### config.mk
export PLATFORM = ihp-sg13g2
export DESIGN_NAME = updown_mod_counter_flat
export DESIGN_NICKNAME = d
export VERILOG_FILES = /design/src/rtl/updown_mod_counter_pkg.sv /design/src/rtl/updown_mod_counter_if.sv /design/src/rtl/updown_mod_counter_bin2gray.sv /design/src/rtl/updown_mod_counter.sv /design/src/flat_wrapper.sv
export SDC_FILE = /design/constraint.sdc
export NUM_CORES = 1
export LEC_CHECK = 0
export BUFFER_PORTS_ARGS = -buffer_cell sg13g2_buf_2
export CORE_AREA = 30 30 93 96
export DETAILED_ROUTE_END_ITERATION = 8
export DIE_AREA = 0 0 123 126
export PLACE_DENSITY_LB_ADDON = 0.3
export SETUP_SLACK_MARGIN = 0.1
export SKIP_LAST_GASP = 1
export SLEW_MARGIN = 30
export SYNTH_ARGS = -nofsm -noshare
export SYNTH_HDL_FRONTEND = slang
export SYNTH_HIERARCHICAL = 1
export SYNTH_SLANG_ARGS = --single-unit
### constraint.sdc
create_clock -name clk -period 2 [get_ports clk]
set_clock_uncertainty 0.1 [all_clocks]
set_input_delay 0.2 -clock clk [delete_from_list [all_inputs] [get_ports clk]]
set_output_delay 0.2 -clock clk [all_outputs]
set_load 0.1 [all_outputs]
### src/rtl/updown_mod_counter_pkg.sv
// Shared constants and helpers for the up/down modulo counter.
// Latency: n/a (declarations only).
// Backpressure: n/a.
//
// DIR_UP / DIR_DN : encoding of the up_dn direction input.
// bin2gray        : binary to reflected Gray code. It works on 64 bits so that
//                   any WIDTH up to 64 can use it by casting in and out.
package counter_pkg;

   localparam logic DIR_UP = 1'b1;
   localparam logic DIR_DN = 1'b0;

   function automatic logic [63:0] bin2gray(input logic [63:0] bin);
      return bin ^ (bin >> 1);
   endfunction

endpackage

### src/rtl/updown_mod_counter_if.sv
// Control and status bundle of the up/down modulo counter.
// Latency: n/a (wires only).
// Backpressure: none; every control input is sampled each clock.
//
// master : the block that drives the counter (en, up_dn, load, load_val,
//          mod_max, sat_mode) and observes its status.
// slave  : the counter itself (count, gray, wrap registered; at_max and
//          at_zero combinational from count).
interface updown_mod_counter_if #(
   parameter int WIDTH = 4
) ();

   logic             en;
   logic             up_dn;
   logic             load;
   logic [WIDTH-1:0] load_val;
   logic [WIDTH-1:0] mod_max;
   logic             sat_mode;
   logic [WIDTH-1:0] count;
   logic [WIDTH-1:0] gray;
   logic             at_max;
   logic             at_zero;
   logic             wrap;

   modport master (
      output en, up_dn, load, load_val, mod_max, sat_mode,
      input  count, gray, at_max, at_zero, wrap
   );

   modport slave (
      input  en, up_dn, load, load_val, mod_max, sat_mode,
      output count, gray, at_max, at_zero, wrap
   );

endinterface

### src/rtl/updown_mod_counter_bin2gray.sv
// Combinational binary to Gray converter for a WIDTH-bit value.
// Latency: zero (pure combinational).
// Backpressure: none.
//
// Ports: bin (WIDTH, in) binary value; gray (WIDTH, out) its Gray code.
// WIDTH is limited to 64 by the package helper it wraps.
module bin2gray_w
   import counter_pkg::*;
#(
   parameter int WIDTH = 4
) (
   input  logic [WIDTH-1:0] bin,
   output logic [WIDTH-1:0] gray
);

   assign gray = WIDTH'(bin2gray(64'(bin)));

endmodule

### src/rtl/updown_mod_counter.sv
// WIDTH-bit up/down counter with load, programmable terminal value, wrap or
// saturate mode, registered Gray copy and a one-cycle wrap pulse.
// Latency: one cycle from inputs to count/gray/wrap; at_max/at_zero are
// combinational from count. Backpressure: none, a step is taken whenever en.
//
// Ports: clk, rst (synchronous, active-high); bus (slave modport) carries
// en, up_dn, load, load_val, mod_max, sat_mode in and count, gray, at_max,
// at_zero, wrap out.
module updown_mod_counter
   import counter_pkg::*;
#(
   parameter int WIDTH       = 4,
   parameter int RESET_VALUE = 0
) (
   input  logic                clk,
   input  logic                rst,
   updown_mod_counter_if.slave bus
);

   localparam logic [WIDTH-1:0] RST_CNT  = WIDTH'(RESET_VALUE);
   localparam logic [WIDTH-1:0] RST_GRAY = RST_CNT ^ (RST_CNT >> 1);
   localparam logic [WIDTH-1:0] ONE      = {{(WIDTH-1){1'b0}}, 1'b1};

   logic [WIDTH-1:0] nxt_cnt;
   logic [WIDTH-1:0] nxt_gray;
   logic             nxt_wrap;

   // Next-state mux: load beats enable; an out-of-range count (left behind
   // by lowering mod_max at run time) is pulled back to mod_max before any
   // normal up/down rule is considered. With mod_max = 0 the count sits at
   // 0 == mod_max, so wrap mode produces a wrap on every enabled step.
   always_comb begin
      nxt_cnt  = bus.count;
      nxt_wrap = 1'b0;
      if (bus.load) begin
         nxt_cnt = (bus.load_val > bus.mod_max) ? bus.mod_max : bus.load_val;
      end else if (bus.en) begin
         if (bus.count > bus.mod_max) begin
            nxt_cnt = bus.mod_max;
         end else if (bus.up_dn == DIR_UP) begin
            if (bus.count == bus.mod_max) begin
               if (!bus.sat_mode) begin
                  nxt_cnt  = '0;
                  nxt_wrap = 1'b1;
               end
            end else begin
               nxt_cnt = bus.count + ONE;
            end
         end else begin
            if (bus.count == '0) begin
               if (!bus.sat_mode) begin
                  nxt_cnt  = bus.mod_max;
                  nxt_wrap = 1'b1;
               end
            end else begin
               nxt_cnt = bus.count - ONE;
            end
         end
      end
   end

   // Gray is taken from the next count so it lands on the same edge as count.
   bin2gray_w #(
      .WIDTH (WIDTH)
   ) u_b2g (
      .bin  (nxt_cnt),
      .gray (nxt_gray)
   );

   always_ff @(posedge clk) begin
      if (rst) begin
         bus.count <= RST_CNT;
         bus.gray  <= RST_GRAY;
         bus.wrap  <= 1'b0;
      end else begin
         bus.count <= nxt_cnt;
         bus.gray  <= nxt_gray;
         bus.wrap  <= nxt_wrap;
      end
   end

   assign bus.at_max  = (bus.count == bus.mod_max);
   assign bus.at_zero = (bus.count == '0);

endmodule
### src/flat_wrapper.sv
// flat-port wrapper written by rule: the top's interface ports become plain ports
module updown_mod_counter_flat import counter_pkg::*;
#(
   parameter int WIDTH       = 4,
   parameter int RESET_VALUE = 0
)
  (clk, rst, bus_en, bus_up_dn, bus_load, bus_load_val, bus_mod_max, bus_sat_mode, bus_count, bus_gray, bus_at_max, bus_at_zero, bus_wrap);
  updown_mod_counter_if #(.WIDTH(WIDTH)) bus_i ();
  input  logic clk;
  input  logic rst;
  input wire logic [$bits(bus_i.en)-1:0] bus_en;
  input wire logic [$bits(bus_i.up_dn)-1:0] bus_up_dn;
  input wire logic [$bits(bus_i.load)-1:0] bus_load;
  input wire logic [$bits(bus_i.load_val)-1:0] bus_load_val;
  input wire logic [$bits(bus_i.mod_max)-1:0] bus_mod_max;
  input wire logic [$bits(bus_i.sat_mode)-1:0] bus_sat_mode;
  output wire logic [$bits(bus_i.count)-1:0] bus_count;
  output wire logic [$bits(bus_i.gray)-1:0] bus_gray;
  output wire logic [$bits(bus_i.at_max)-1:0] bus_at_max;
  output wire logic [$bits(bus_i.at_zero)-1:0] bus_at_zero;
  output wire logic [$bits(bus_i.wrap)-1:0] bus_wrap;
  assign bus_i.en = bus_en;
  assign bus_i.up_dn = bus_up_dn;
  assign bus_i.load = bus_load;
  assign bus_i.load_val = bus_load_val;
  assign bus_i.mod_max = bus_mod_max;
  assign bus_i.sat_mode = bus_sat_mode;
  assign bus_count = bus_i.count;
  assign bus_gray = bus_i.gray;
  assign bus_at_max = bus_i.at_max;
  assign bus_at_zero = bus_i.at_zero;
  assign bus_wrap = bus_i.wrap;
  updown_mod_counter #(.WIDTH(WIDTH), .RESET_VALUE(RESET_VALUE)) u_core (.clk(clk), .rst(rst), .bus(bus_i));
endmodule
==> flow_metrics.env, run 1 <==
export IMPL_status="finished clean"
export IMPL_hp_class="in2reg"
export IMPL_overflow=0
export IMPL_path_cells="buf_1 -> inv_1 -> nand2_1 -> a221oi_1 -> nor2_1 -> mux2_1 -> a221oi_1 -> xor2_1 -> nor2b_1"
export IMPL_wl_metal2_mm=2.11
export IMPL_design_area_um2=2070
export IMPL_drc=0
export IMPL_dr_pass1_iters=4
export IMPL_fmax_mhz=575
export IMPL_port_buffers=24
export IMPL_nNetsFinal=190
export IMPL_antenna_found_initial=0
export IMPL_htreeDepth=1
export IMPL_synth_top_area_share_pct=24.5
export IMPL_slew_viol_final=0
export IMPL_reg2reg_from="u_core/bus.count[3]$_SDFF_PP0_"
export IMPL_syn_area_um2=1800
export IMPL_drv_fanout=0
export IMPL_worst_setup_path_type="reg2reg"
export IMPL_drt_vias_per_instance=6.07
export IMPL_critPathRequiredTime_ps=1940
export IMPL_area_growth_pct=14.7
export IMPL_first_iter_violations=62
export IMPL_worst_slew_pin_slew_ps=298
export IMPL_ant_nets=0
export IMPL_cts_setup_buffers=0
export IMPL_wl_metal4_um=207
export IMPL_hold_path_end="u_core/bus.gray[3]$_SDFF_PP0_"
export IMPL_setup_viol=0
export IMPL_yosys_warnings=5
export IMPL_cpMostUsedCell="a221oi_1"
export IMPL_cp_start_kind="flip-flop"
export IMPL_cts_path_max_buffers=2
export IMPL_totalWireLength_mm=4.06
export IMPL_min_delay_path_depth=2
export IMPL_cts_sink_count=9
export IMPL_num_vias=1062
export IMPL_numCtsBuffers=3
export IMPL_grt_pass1_wl_mm=6.57
export IMPL_wl_per_cell_um=23.2
export IMPL_r2r_setup_slack_ps=260
export IMPL_ys_types=28
export IMPL_critPathCaptureType="flip-flop"
export IMPL_coreArea_um2=4010
export IMPL_period_share_pct=87.0
export IMPL_grt_use_total_pct=3.63
export IMPL_place_hpwl_mm=3.46
export IMPL_cts_tree="done"
export IMPL_final_layout_size_suffix_gt1_share_pct=21.1
export IMPL_hold_violations=0
export IMPL_cts_hold_buf=0
export IMPL_wl_metal3_mm=1.74
export IMPL_critPathTopFamily="compound AO/OA/AOI/OAI gates"
export IMPL_die_height_um=126
export IMPL_r2r_cells=9
export IMPL_hold_start="rst"
export IMPL_ys_ff_latch=9
export IMPL_grt_max_degree=9
export IMPL_io_pins=25
export IMPL_max_stage_delay_ps=270
export IMPL_synth_seq_area_share_pct=24.5
export IMPL_synth_commonest_cells="a21oi_1, a221oi_1, nand2b_1"
export IMPL_synth_flop_cell="dfrbpq_1"
export IMPL_ir_drop_v=0.000621
export IMPL_grt_pass1_vias=1029
export IMPL_taps=0
export IMPL_crit_buf_inv=2
export IMPL_clk_pin_slew_ps=50
export IMPL_slew_headroom_pct=88.1
export IMPL_synth_largest_area_cell="dfrbpq_1"
export IMPL_clkLatencyLatePin_ps=150
export IMPL_gp_congestion=0.496
export IMPL_min_period_ps=1740
export IMPL_maxCapViolCount=0
export IMPL_cts_resized_gates=0
export IMPL_crit_arrival_ps=1680
export IMPL_row_count=17
export IMPL_worst_path_max_fanout=8
export IMPL_die_w_um=123
export IMPL_fin_setup_tns_ps=0
export IMPL_p_leak_uw=0.126
export IMPL_cp_slowest_cell="a221oi_1"
export IMPL_n_antenna_cell=0
export IMPL_start_util_pct=44.9
export IMPL_dieArea_um2=15500
export IMPL_highest_layer="Metal5"
export IMPL_rsz0062_at_grt="false"
export IMPL_syn_inst=138
export IMPL_ys_top_cells_by_area="dfrbpq_1, a221oi_1, xor2_1"
export IMPL_power_density_nw_per_um2=291
export IMPL_r2r_end="u_core/bus.gray[0]$_SDFF_PP0_"
export IMPL_syn_area_per_cell_um2=13.1
export IMPL_placed_cell_area_um2=2030
export IMPL_clockRootBuffer="buf_2"
## cells by family after synthesis
family          count (synthesis)  synth area share [%]
compound gates                 39                  24.5
xor+xnor                        8                  6.45
buf+inv                        19                  10.1
flops                           9                  24.5
mux                             5                  5.14
other cells                     1                 0.403
simple gates                   57                  29.0
## worst max path at each step
stage | startpoint | end | cells past startpoint
6_report | u_core/bus.count[3]$_SDFF_PP0_ | u_core/bus.gray[0]$_SDFF_PP0_ | 9
3_3_place_gp | bus_mod_max[3] | u_core/bus.gray[0]$_SDFF_PP0_ | 9
3_5_place_dp | bus_mod_max[3] | u_core/bus.gray[0]$_SDFF_PP0_ | 9
5_1_grt | u_core/bus.count[3]$_SDFF_PP0_ | u_core/bus.gray[0]$_SDFF_PP0_ | 9
4_1_cts | u_core/bus.count[3]$_SDFF_PP0_ | u_core/bus.gray[0]$_SDFF_PP0_ | 9
2_1_floorplan | u_core/bus.count[1]$_SDFF_PP0_ | u_core/bus.gray[0]$_SDFF_PP0_ | 10
## per-stage QoR
stage | setup WS, ps | total power (uW) | util (%) | std cells | hold WS, ps
2_1_floorplan | 163 | 488 | - | 146 | 161
3_3_place_gp | 244 | 536 | 50.7 | 171 | 253
3_5_place_dp | 224 | 539 | 50.7 | 171 | 255
4_1_cts | 273 | 606 | 51.5 | 175 | 85.5
5_1_grt | 101 | 633 | 51.5 | 175 | 88.3
6_report | 261 | 602 | 51.5 | 175 | 87.8
## final cells by class
type | count | area (um^2)
clock buffers | 3 | 27.2
clock inverters | 1 | 5.44
fillers | 262 | 1940
inverters | 10 | 54.4
multi-input cells | 109 | 1170
flip-flops and latches | 9 | 448
tie cells | 9 | 65.3
repair buffers | 34 | 292
## flip-flops by register name, summed over array words and instances, names as in the netlist
signal            cells
u_core/bus.count      4
u_core/bus.gray       4
u_core/bus.wrap       1
## layout by cell type (no fill, tap or decap), drive strengths merged, types with 4 or more instances in the layout
master  count
inv        11
dfrbpq      9
tiehi       9
and2        4
buf        37
nand2b     12
nand3       4
a221oi     12
nor2b       9
mux2        5
nand2       6
o21ai       8
a21oi      13
nor2        9
xor2        8
nor4        5
## metal layers
metal / track usage [%] / up-vias
Metal1: - / 560
Metal2: 9.44 / 453
Metal3: 5.56 / 46
Metal4: 0 / 3
Metal5: 0 / -
## power by group
part | switching (uW) | total, uW | internal [uW]
logic | 172 | 257 | 85.2
registers | 8.88 | 277 | 268
clock network | 36.4 | 67.7 | 31.2
total | 217 | 602 | 385
## worst register-to-register path: stages, from the launching register on
cell,delay [ps]
dfrbpq_2,200
buf_1,150
inv_1,120
nand2_1,70
a221oi_1,270
nor2_1,130
mux2_1,160
a221oi_1,180
xor2_1,130
nor2b_1,100
No activity file was read; power rests on OpenSTA's default activity.
==> run 2, diff against run 1 <==
ABC_AREA = 1   (was not set)
==> run 2 against run 1 <==
  * Final cell count up 7.4%
  * Non-clock buffer count down 7
  * Sequential share of layout area up 0.32 points
==> flow_metrics.env, run 2 <==
export IMPL_status="finished clean"
export IMPL_yosys_warnings=5
export IMPL_synth_largest_area_cell="dfrbpq_1"
export IMPL_ir_drop_v=0.00106
export IMPL_fin_setup_tns_ps=0
export IMPL_cts_resized_gates=0
export IMPL_power_frac_comb_pct=43.3
export IMPL_port_buffers=24
export IMPL_r2r_cells=14
export IMPL_synth_comb_area_leader="simple AND/OR/NAND/NOR gates"
export IMPL_p_int_uw=379
export IMPL_start_util_pct=42.3
export IMPL_synth_top_area_share_pct=26.0
export IMPL_syn_area_per_cell_um2=11.2
export IMPL_synth_flop_cell="dfrbpq_1"
export IMPL_cts_sink_count=9
export IMPL_totalWireLength_mm=3.80
export IMPL_ys_types=23
export IMPL_cpMostUsedCell="nand2_2"
export IMPL_r2r_end="u_core/bus.gray[1]$_SDFF_PP0_"
export IMPL_min_period_ps=1630
export IMPL_crit_end="u_core/bus.gray[1]$_SDFF_PP0_"
export IMPL_grt_use_total_pct=3.43
export IMPL_p_seq_share_pct=45.4
export IMPL_die_w_um=123
export IMPL_r2r_setup_slack_ps=370
export IMPL_reg_top3="u_core/bus.count: 4 flops, u_core/bus.gray: 4 flops, u_core/bus.wrap: 1 flops"
export IMPL_gp_congestion=0.502
export IMPL_n_antenna_cell=0
export IMPL_critPathRequiredTime_ps=1930
export IMPL_clk_pin_slew_ps=50
export IMPL_hold_violations=0
export IMPL_ys_ff_latch=9
export IMPL_clkLatencyLatePin_ps=160
export IMPL_cts_setup_buffers=0
export IMPL_grt_pass1_vias=1023
export IMPL_io_pins=25
export IMPL_fmax_mhz=613
export IMPL_maxCapViolCount=0
export IMPL_coreArea_um2=4010
export IMPL_timing_final_ws_setup_ps=367
export IMPL_p_sw_uw=235
export IMPL_nFillCells=277
export IMPL_reg2reg_from="u_core/bus.count[3]$_SDFF_PP0_"
export IMPL_synth_area_mux_share_pct=0
export IMPL_p_sw_share_pct=38.3
export IMPL_max_stage_delay_ps=290
export IMPL_drc=0
export IMPL_num_vias=1003
export IMPL_path_cells="inv_4 -> nand2_2 -> nand2_2 -> nor2_2 -> nand2_2 -> nand3_1 -> nand2_2 -> o21ai_1 -> nand2_1 -> nand2_1 -> nand2b_2 -> inv_1 -> xor2_1 -> nor2b_1"
export IMPL_grt_max_degree=9
export IMPL_ys_top_cells_by_area="dfrbpq_1, nand2_1, nand2_2"
export IMPL_p_leak_uw=0.127
export IMPL_htreeDepth=1
export IMPL_clockPowerShare_pct=11.3
export IMPL_cts_path_max_buffers=2
export IMPL_startpoint="u_core/bus.count[3]$_SDFF_PP0_"
export IMPL_cts_hold_buf=0
export IMPL_synth_commonest_cells="nand2_1, nand2_2, inv_1, nor2_1, o21ai_1"
export IMPL_dr_pass1_iters=4
export IMPL_syn_area_um2=1690
export IMPL_yosys_area_share_simple_pct=46.1
export IMPL_wl_metal2_mm=2.12
export IMPL_synth_compound_area_share_pct=13.1
export IMPL_syn_inst=151
export IMPL_drv_fanout=0
export IMPL_final_common_cell="nand2_1"
export IMPL_worst_path_max_fanout=6
export IMPL_drt_vias_per_instance=5.34
export IMPL_cts_tree="done"
export IMPL_worst_setup_path_type="reg2reg"
export IMPL_final_layout_size_suffix_gt1_share_pct=34.0
export IMPL_cp_slowest_cell="dfrbpq_1"
export IMPL_synth_seq_area_share_pct=26.0
export IMPL_antenna_found_initial=0
export IMPL_wl_metal4_um=111
export IMPL_wl_metal3_mm=1.57
export IMPL_period_share_pct=81.6
export IMPL_dp_slack_ps=372
export IMPL_first_iter_violations=74
export IMPL_slew_headroom_pct=91.2
export IMPL_ant_nets=0
export IMPL_wl_per_cell_um=20.2
export IMPL_final_cell_mix="nand2_1, buf_2, nand2_2"
export IMPL_hp_class="in2reg"
export IMPL_power_density_nw_per_um2=305
export IMPL_nNetsFinal=203
export IMPL_row_count=17
export IMPL_clockRootBuffer="buf_2"
export IMPL_critPathCaptureType="flip-flop"
export IMPL_taps=0
export IMPL_grt_pass1_wl_mm=6.16
export IMPL_area_growth_pct=18.7
export IMPL_die_height_um=126
export IMPL_worst_slew_pin_slew_ps=220
export IMPL_numCtsBuffers=3
export IMPL_dieArea_um2=15500
export IMPL_crit_arrival_ps=1560
export IMPL_yosysMostFrequentCell="nand2_1"
export IMPL_rsz0062_at_grt="false"
export IMPL_synth_xor_area_share_pct=4.28
export IMPL_overflow=0
export IMPL_place_hpwl_mm=3.31
export IMPL_cp_start_kind="flip-flop"
export IMPL_setup_viol=0
export IMPL_slew_viol_final=0
-- run 2: cell count changes after synthesis, sizes merged, moves of 7 or more --
cell / before / now
inv: 10 / 23
buf: 9 / 2
nor2: 9 / 18
nand2: 6 / 46
nand2b: 12 / 5
a221oi: 12 / 0
-- run 2: kinds of logic (layout without fill, tap and decap cells) --
family / count (synthesis) / count (layout)
flops: 9 / 9
compound gates: 24 / 24
xor+xnor: 5 / 5
buf+inv: 25 / 54
other cells: 1 / 9
simple gates: 87 / 87
-- run 2: power groups by stage --
| stage | combinational [uW] | clock [uW] | sequential, uW |
|---|---|---|---|
| final | 266 | 69.4 | 278 |
| after global routing | 289 | 80.3 | 279 |
| after CTS | 267 | 72.5 | 279 |
| after detailed placement | 266 | 0 | 283 |
| after global placement | 264 | 0 | 282 |
| after floorplan | 140 | 0 | 348 |
-- run 2: through the flow --
step                hold slack (ps)  area [um^2]  utilization [%]  std cells  total power [uW]
floorplan                       226         1750                -        159               489
global placement                329         1980             49.4        184               546
detailed placement              326         1980             49.4        184               549
CTS                             153         2010             50.2        188               618
global route                    160         2010             50.2        188               649
finish                          159         2010             50.2        188               614
-- run 2: worst min path at each step --
stage / from / endpoint / cells after the start
floorplan: bus_load / u_core/bus.wrap$_SDFF_PP0_ / 3
global placement: rst / u_core/bus.wrap$_SDFF_PP0_ / 4
detailed placement: rst / u_core/bus.wrap$_SDFF_PP0_ / 4
CTS: rst / u_core/bus.wrap$_SDFF_PP0_ / 4
global route: rst / u_core/bus.wrap$_SDFF_PP0_ / 4
finish: rst / u_core/bus.wrap$_SDFF_PP0_ / 4
-- run 2: per-layer routing --
metal   track usage (%)  share of wire, %  up-vias
Metal3             5.16                41       22
Metal4                0               2.9        0
Metal1                -                 -      539
Metal2             9.08                56      442
Metal5                0                 0        -
-- run 2: worst max-delay path: cells and delay by family (launching register included) --
family                    cells  cell delay (ps)
AOI/OAI and AO/OA             1              100
buffers and inverters         2              130
DFF                           1              290
xor gates and xnor gates      1              110
and+or+nand+nor              10              770
-- run 2: cell type report --
type / count / area (um^2) / area share [%]
Multi-Input combinational cell: 116 / 1080 / 53.5
Inverter: 23 / 156 / 7.75
Clock inverter: 1 / 5.44 / 0.271
Sequential cell: 9 / 443 / 22.0
Timing Repair Buffer: 27 / 240 / 11.9
Tie cell: 9 / 65.3 / 3.25
Clock buffer: 3 / 27.2 / 1.35
==> run 3, diff against run 2 <==
clock period = 1.6 ns   (was 2 ns; I/O delays follow)
==> run 3 against run 2 <==
  * Sequential share of layout area fell by 1.4 points
  * Design area up 8.3%
  * Critical path depth rose by 2
  * Sequential power is 26% higher
  * First-iteration DRC count rose by 51%
  * Wire length grew 8.0%
  * Die area unchanged
  * Worst setup slack worse by 280 ps
  * Global-route usage barely moved
  * Register-to-register slack got worse by 280 ps
  * Critical path type unchanged
  * Critical endpoint is now u_core/bus.gray[0]$_SDFF_PP0_
  * Largest cell class unchanged
  * Highest routed layer unchanged
==> flow_metrics.env, run 3 (same netlist as run 2, synthesis figures left out) <==
export IMPL_grt_max_degree=9
export IMPL_crit_arrival_ps=1450
export IMPL_cp_start_kind="flip-flop"
export IMPL_grt_use_total_pct=3.47
export IMPL_cts_path_max_buffers=2
export IMPL_reg_top3="u_core/bus.count: 4 flops, u_core/bus.gray: 4 flops, u_core/bus.wrap: 1 flops"
export IMPL_path_cells="inv_4 -> nand2_2 -> nand2_2 -> nor2_2 -> nand2_2 -> buf_1 -> nor2b_2 -> nor2b_2 -> nand2_2 -> nand4_1 -> nand2_1 -> nand2_1 -> nand2b_1 -> inv_1 -> xor2_1 -> nor2b_1"
export IMPL_io_pins=25
export IMPL_fmax_mhz=661
export IMPL_drt_vias_per_instance=5.35
export IMPL_seqCellArea_um2=448
export IMPL_hp_class="in2reg"
export IMPL_n_antenna_cell=0
export IMPL_num_vias=1076
export IMPL_die_w_um=123
export IMPL_nFillCells=273
export IMPL_final_util_pct=54.3
export IMPL_coreArea_um2=4010
export IMPL_cts_sink_count=9
export IMPL_htreeDepth=1
export IMPL_row_count=17
export IMPL_clockRootBuffer="buf_2"
export IMPL_die_height_um=126
export IMPL_ir_drop_v=0.00425
export IMPL_clkLatencyLatePin_ps=160
export IMPL_drv_fanout=0
export IMPL_power_density_nw_per_um2=367
export IMPL_critPathRequiredTime_ps=1540
export IMPL_wl_metal4_um=146
export IMPL_wl_per_cell_um=20.4
export IMPL_critPathTopFamily="simple AND/OR/NAND/NOR gates"
export IMPL_place_hpwl_mm=3.20
export IMPL_slew_headroom_pct=91.4
export IMPL_cts_hold_buf=0
export IMPL_status="finished clean"
export IMPL_drc=0
export IMPL_nNetsFinal=216
export IMPL_critPathCaptureType="flip-flop"
export IMPL_wl_metal2_mm=2.40
export IMPL_rsz0062_at_grt="true"
export IMPL_first_iter_violations=112
export IMPL_design_area_um2=2180
export IMPL_worst_path_max_fanout=6
export IMPL_multi_input_area_um2=1120
export IMPL_period_share_pct=94.6
export IMPL_p_leak_uw=0.121
export IMPL_placed_cell_area_um2=2010
export IMPL_worst_slew_pin_slew_ps=217
export IMPL_cpMostUsedCell="nand2_2"
export IMPL_max_stage_delay_ps=230
export IMPL_grt_pass1_wl_mm=6.08
export IMPL_port_buffers=24
export IMPL_clk_pin_slew_ps=60
export IMPL_worst_setup_path_type="reg2reg"
export IMPL_overflow=0
export IMPL_grt_pass1_vias=1014
export IMPL_final_layout_size_suffix_gt1_share_pct=41.8
export IMPL_ant_nets=0
export IMPL_gp_congestion=0.489
export IMPL_final_cell_mix="buf_2, nand2_2, nand2_1"
export IMPL_wl_metal3_mm=1.56
export IMPL_totalWireLength_mm=4.11
export IMPL_cts_tree="done"
export IMPL_maxCapViolCount=0
export IMPL_min_period_ps=1510
export IMPL_start_util_pct=42.3
export IMPL_hold_violations=0
export IMPL_area_growth_pct=28.6
export IMPL_taps=0
export IMPL_dieArea_um2=15500
export IMPL_numCtsBuffers=3
export IMPL_dr_pass1_iters=6
export IMPL_antenna_found_initial=0
export IMPL_final_common_cell="buf_2"
export IMPL_cp_slowest_cell="dfrbpq_2"
export IMPL_slew_viol_final=0
export IMPL_crit_buf_inv=3
export IMPL_setup_viol=0
## run 3: cell types whose count changed in the layout (fill, tap and decap cells not counted), moves of 3 or more
cell | before | now
dfrbpq_1 | 8 | 5
buf_1 | 3 | 14
nand2_2 | 17 | 25
dfrbpq_2 | 1 | 4
nand2_1 | 29 | 21
inv_1 | 15 | 11
## run 3: cell type report
| type | count | share of cell area [%] |
|---|---|---|
| sequential | 9 | 20.6 |
| timing repair buffer | 40 | 15.5 |
| inverter | 23 | 8.16 |
| tie | 9 | 3.00 |
| clock buffer | 3 | 1.25 |
| multi-input combinational | 116 | 51.3 |
| clock inverter | 1 | 0.250 |
## run 3: what timing repair did
action	CTS	global route
pin swaps	0	9
gates cloned	0	0
setup endpoints to repair	3	3
setup buffers	5	7
gates resized for setup	1	13
## run 3: through the flow
| step | setup slack [ps] | setup TNS (ps) | instances | total power [uW] | hold slack, ps |
|---|---|---|---|---|---|
| after global routing | -12.4 | -22.2 | 201 | 842 | 127 |
| final | 86.7 | 0 | 201 | 801 | 124 |
| after CTS | 116 | 0 | 194 | 783 | 115 |
| after detailed placement | 21.8 | 0 | 185 | 691 | 292 |
| after global placement | 59.9 | 0 | 185 | 687 | 290 |
| after floorplan | 51.5 | 0 | 159 | 616 | 186 |
## run 3: path summary, 6_finish.rpt
kind                                       start                              to  slack, ps  cells past startpoint
hold / removal                               rst      u_core/bus.wrap$_SDFF_PP0_        120                      4
setup / recovery  u_core/bus.count[3]$_SDFF_PP0_   u_core/bus.gray[0]$_SDFF_PP0_         90                     16
hold reg to reg   u_core/bus.count[1]$_SDFF_PP0_  u_core/bus.count[1]$_SDFF_PP0_        450                      5
setup reg to reg  u_core/bus.count[3]$_SDFF_PP0_   u_core/bus.gray[0]$_SDFF_PP0_         90                     16
## run 3: power by group
part / internal [uW] / switching [uW]
combinational: 115 / 249
sequential: 336 / 13.0
clock: 39.1 / 48.0
total: 490 / 310
## run 3: metal layers
metal	GRT usage (%)	part of all wire (%)	vias to the layer above
Metal2	9.35	58	465
Metal1	-	-	566
Metal4	0	3.6	0
Metal3	5.09	38	45
Metal5	0	0	-
## run 3: worst min-delay path, cell delays in order
cell,delay [ps]
buf_2,60
nor3_1,50
o21ai_1,40
nor2_1,40
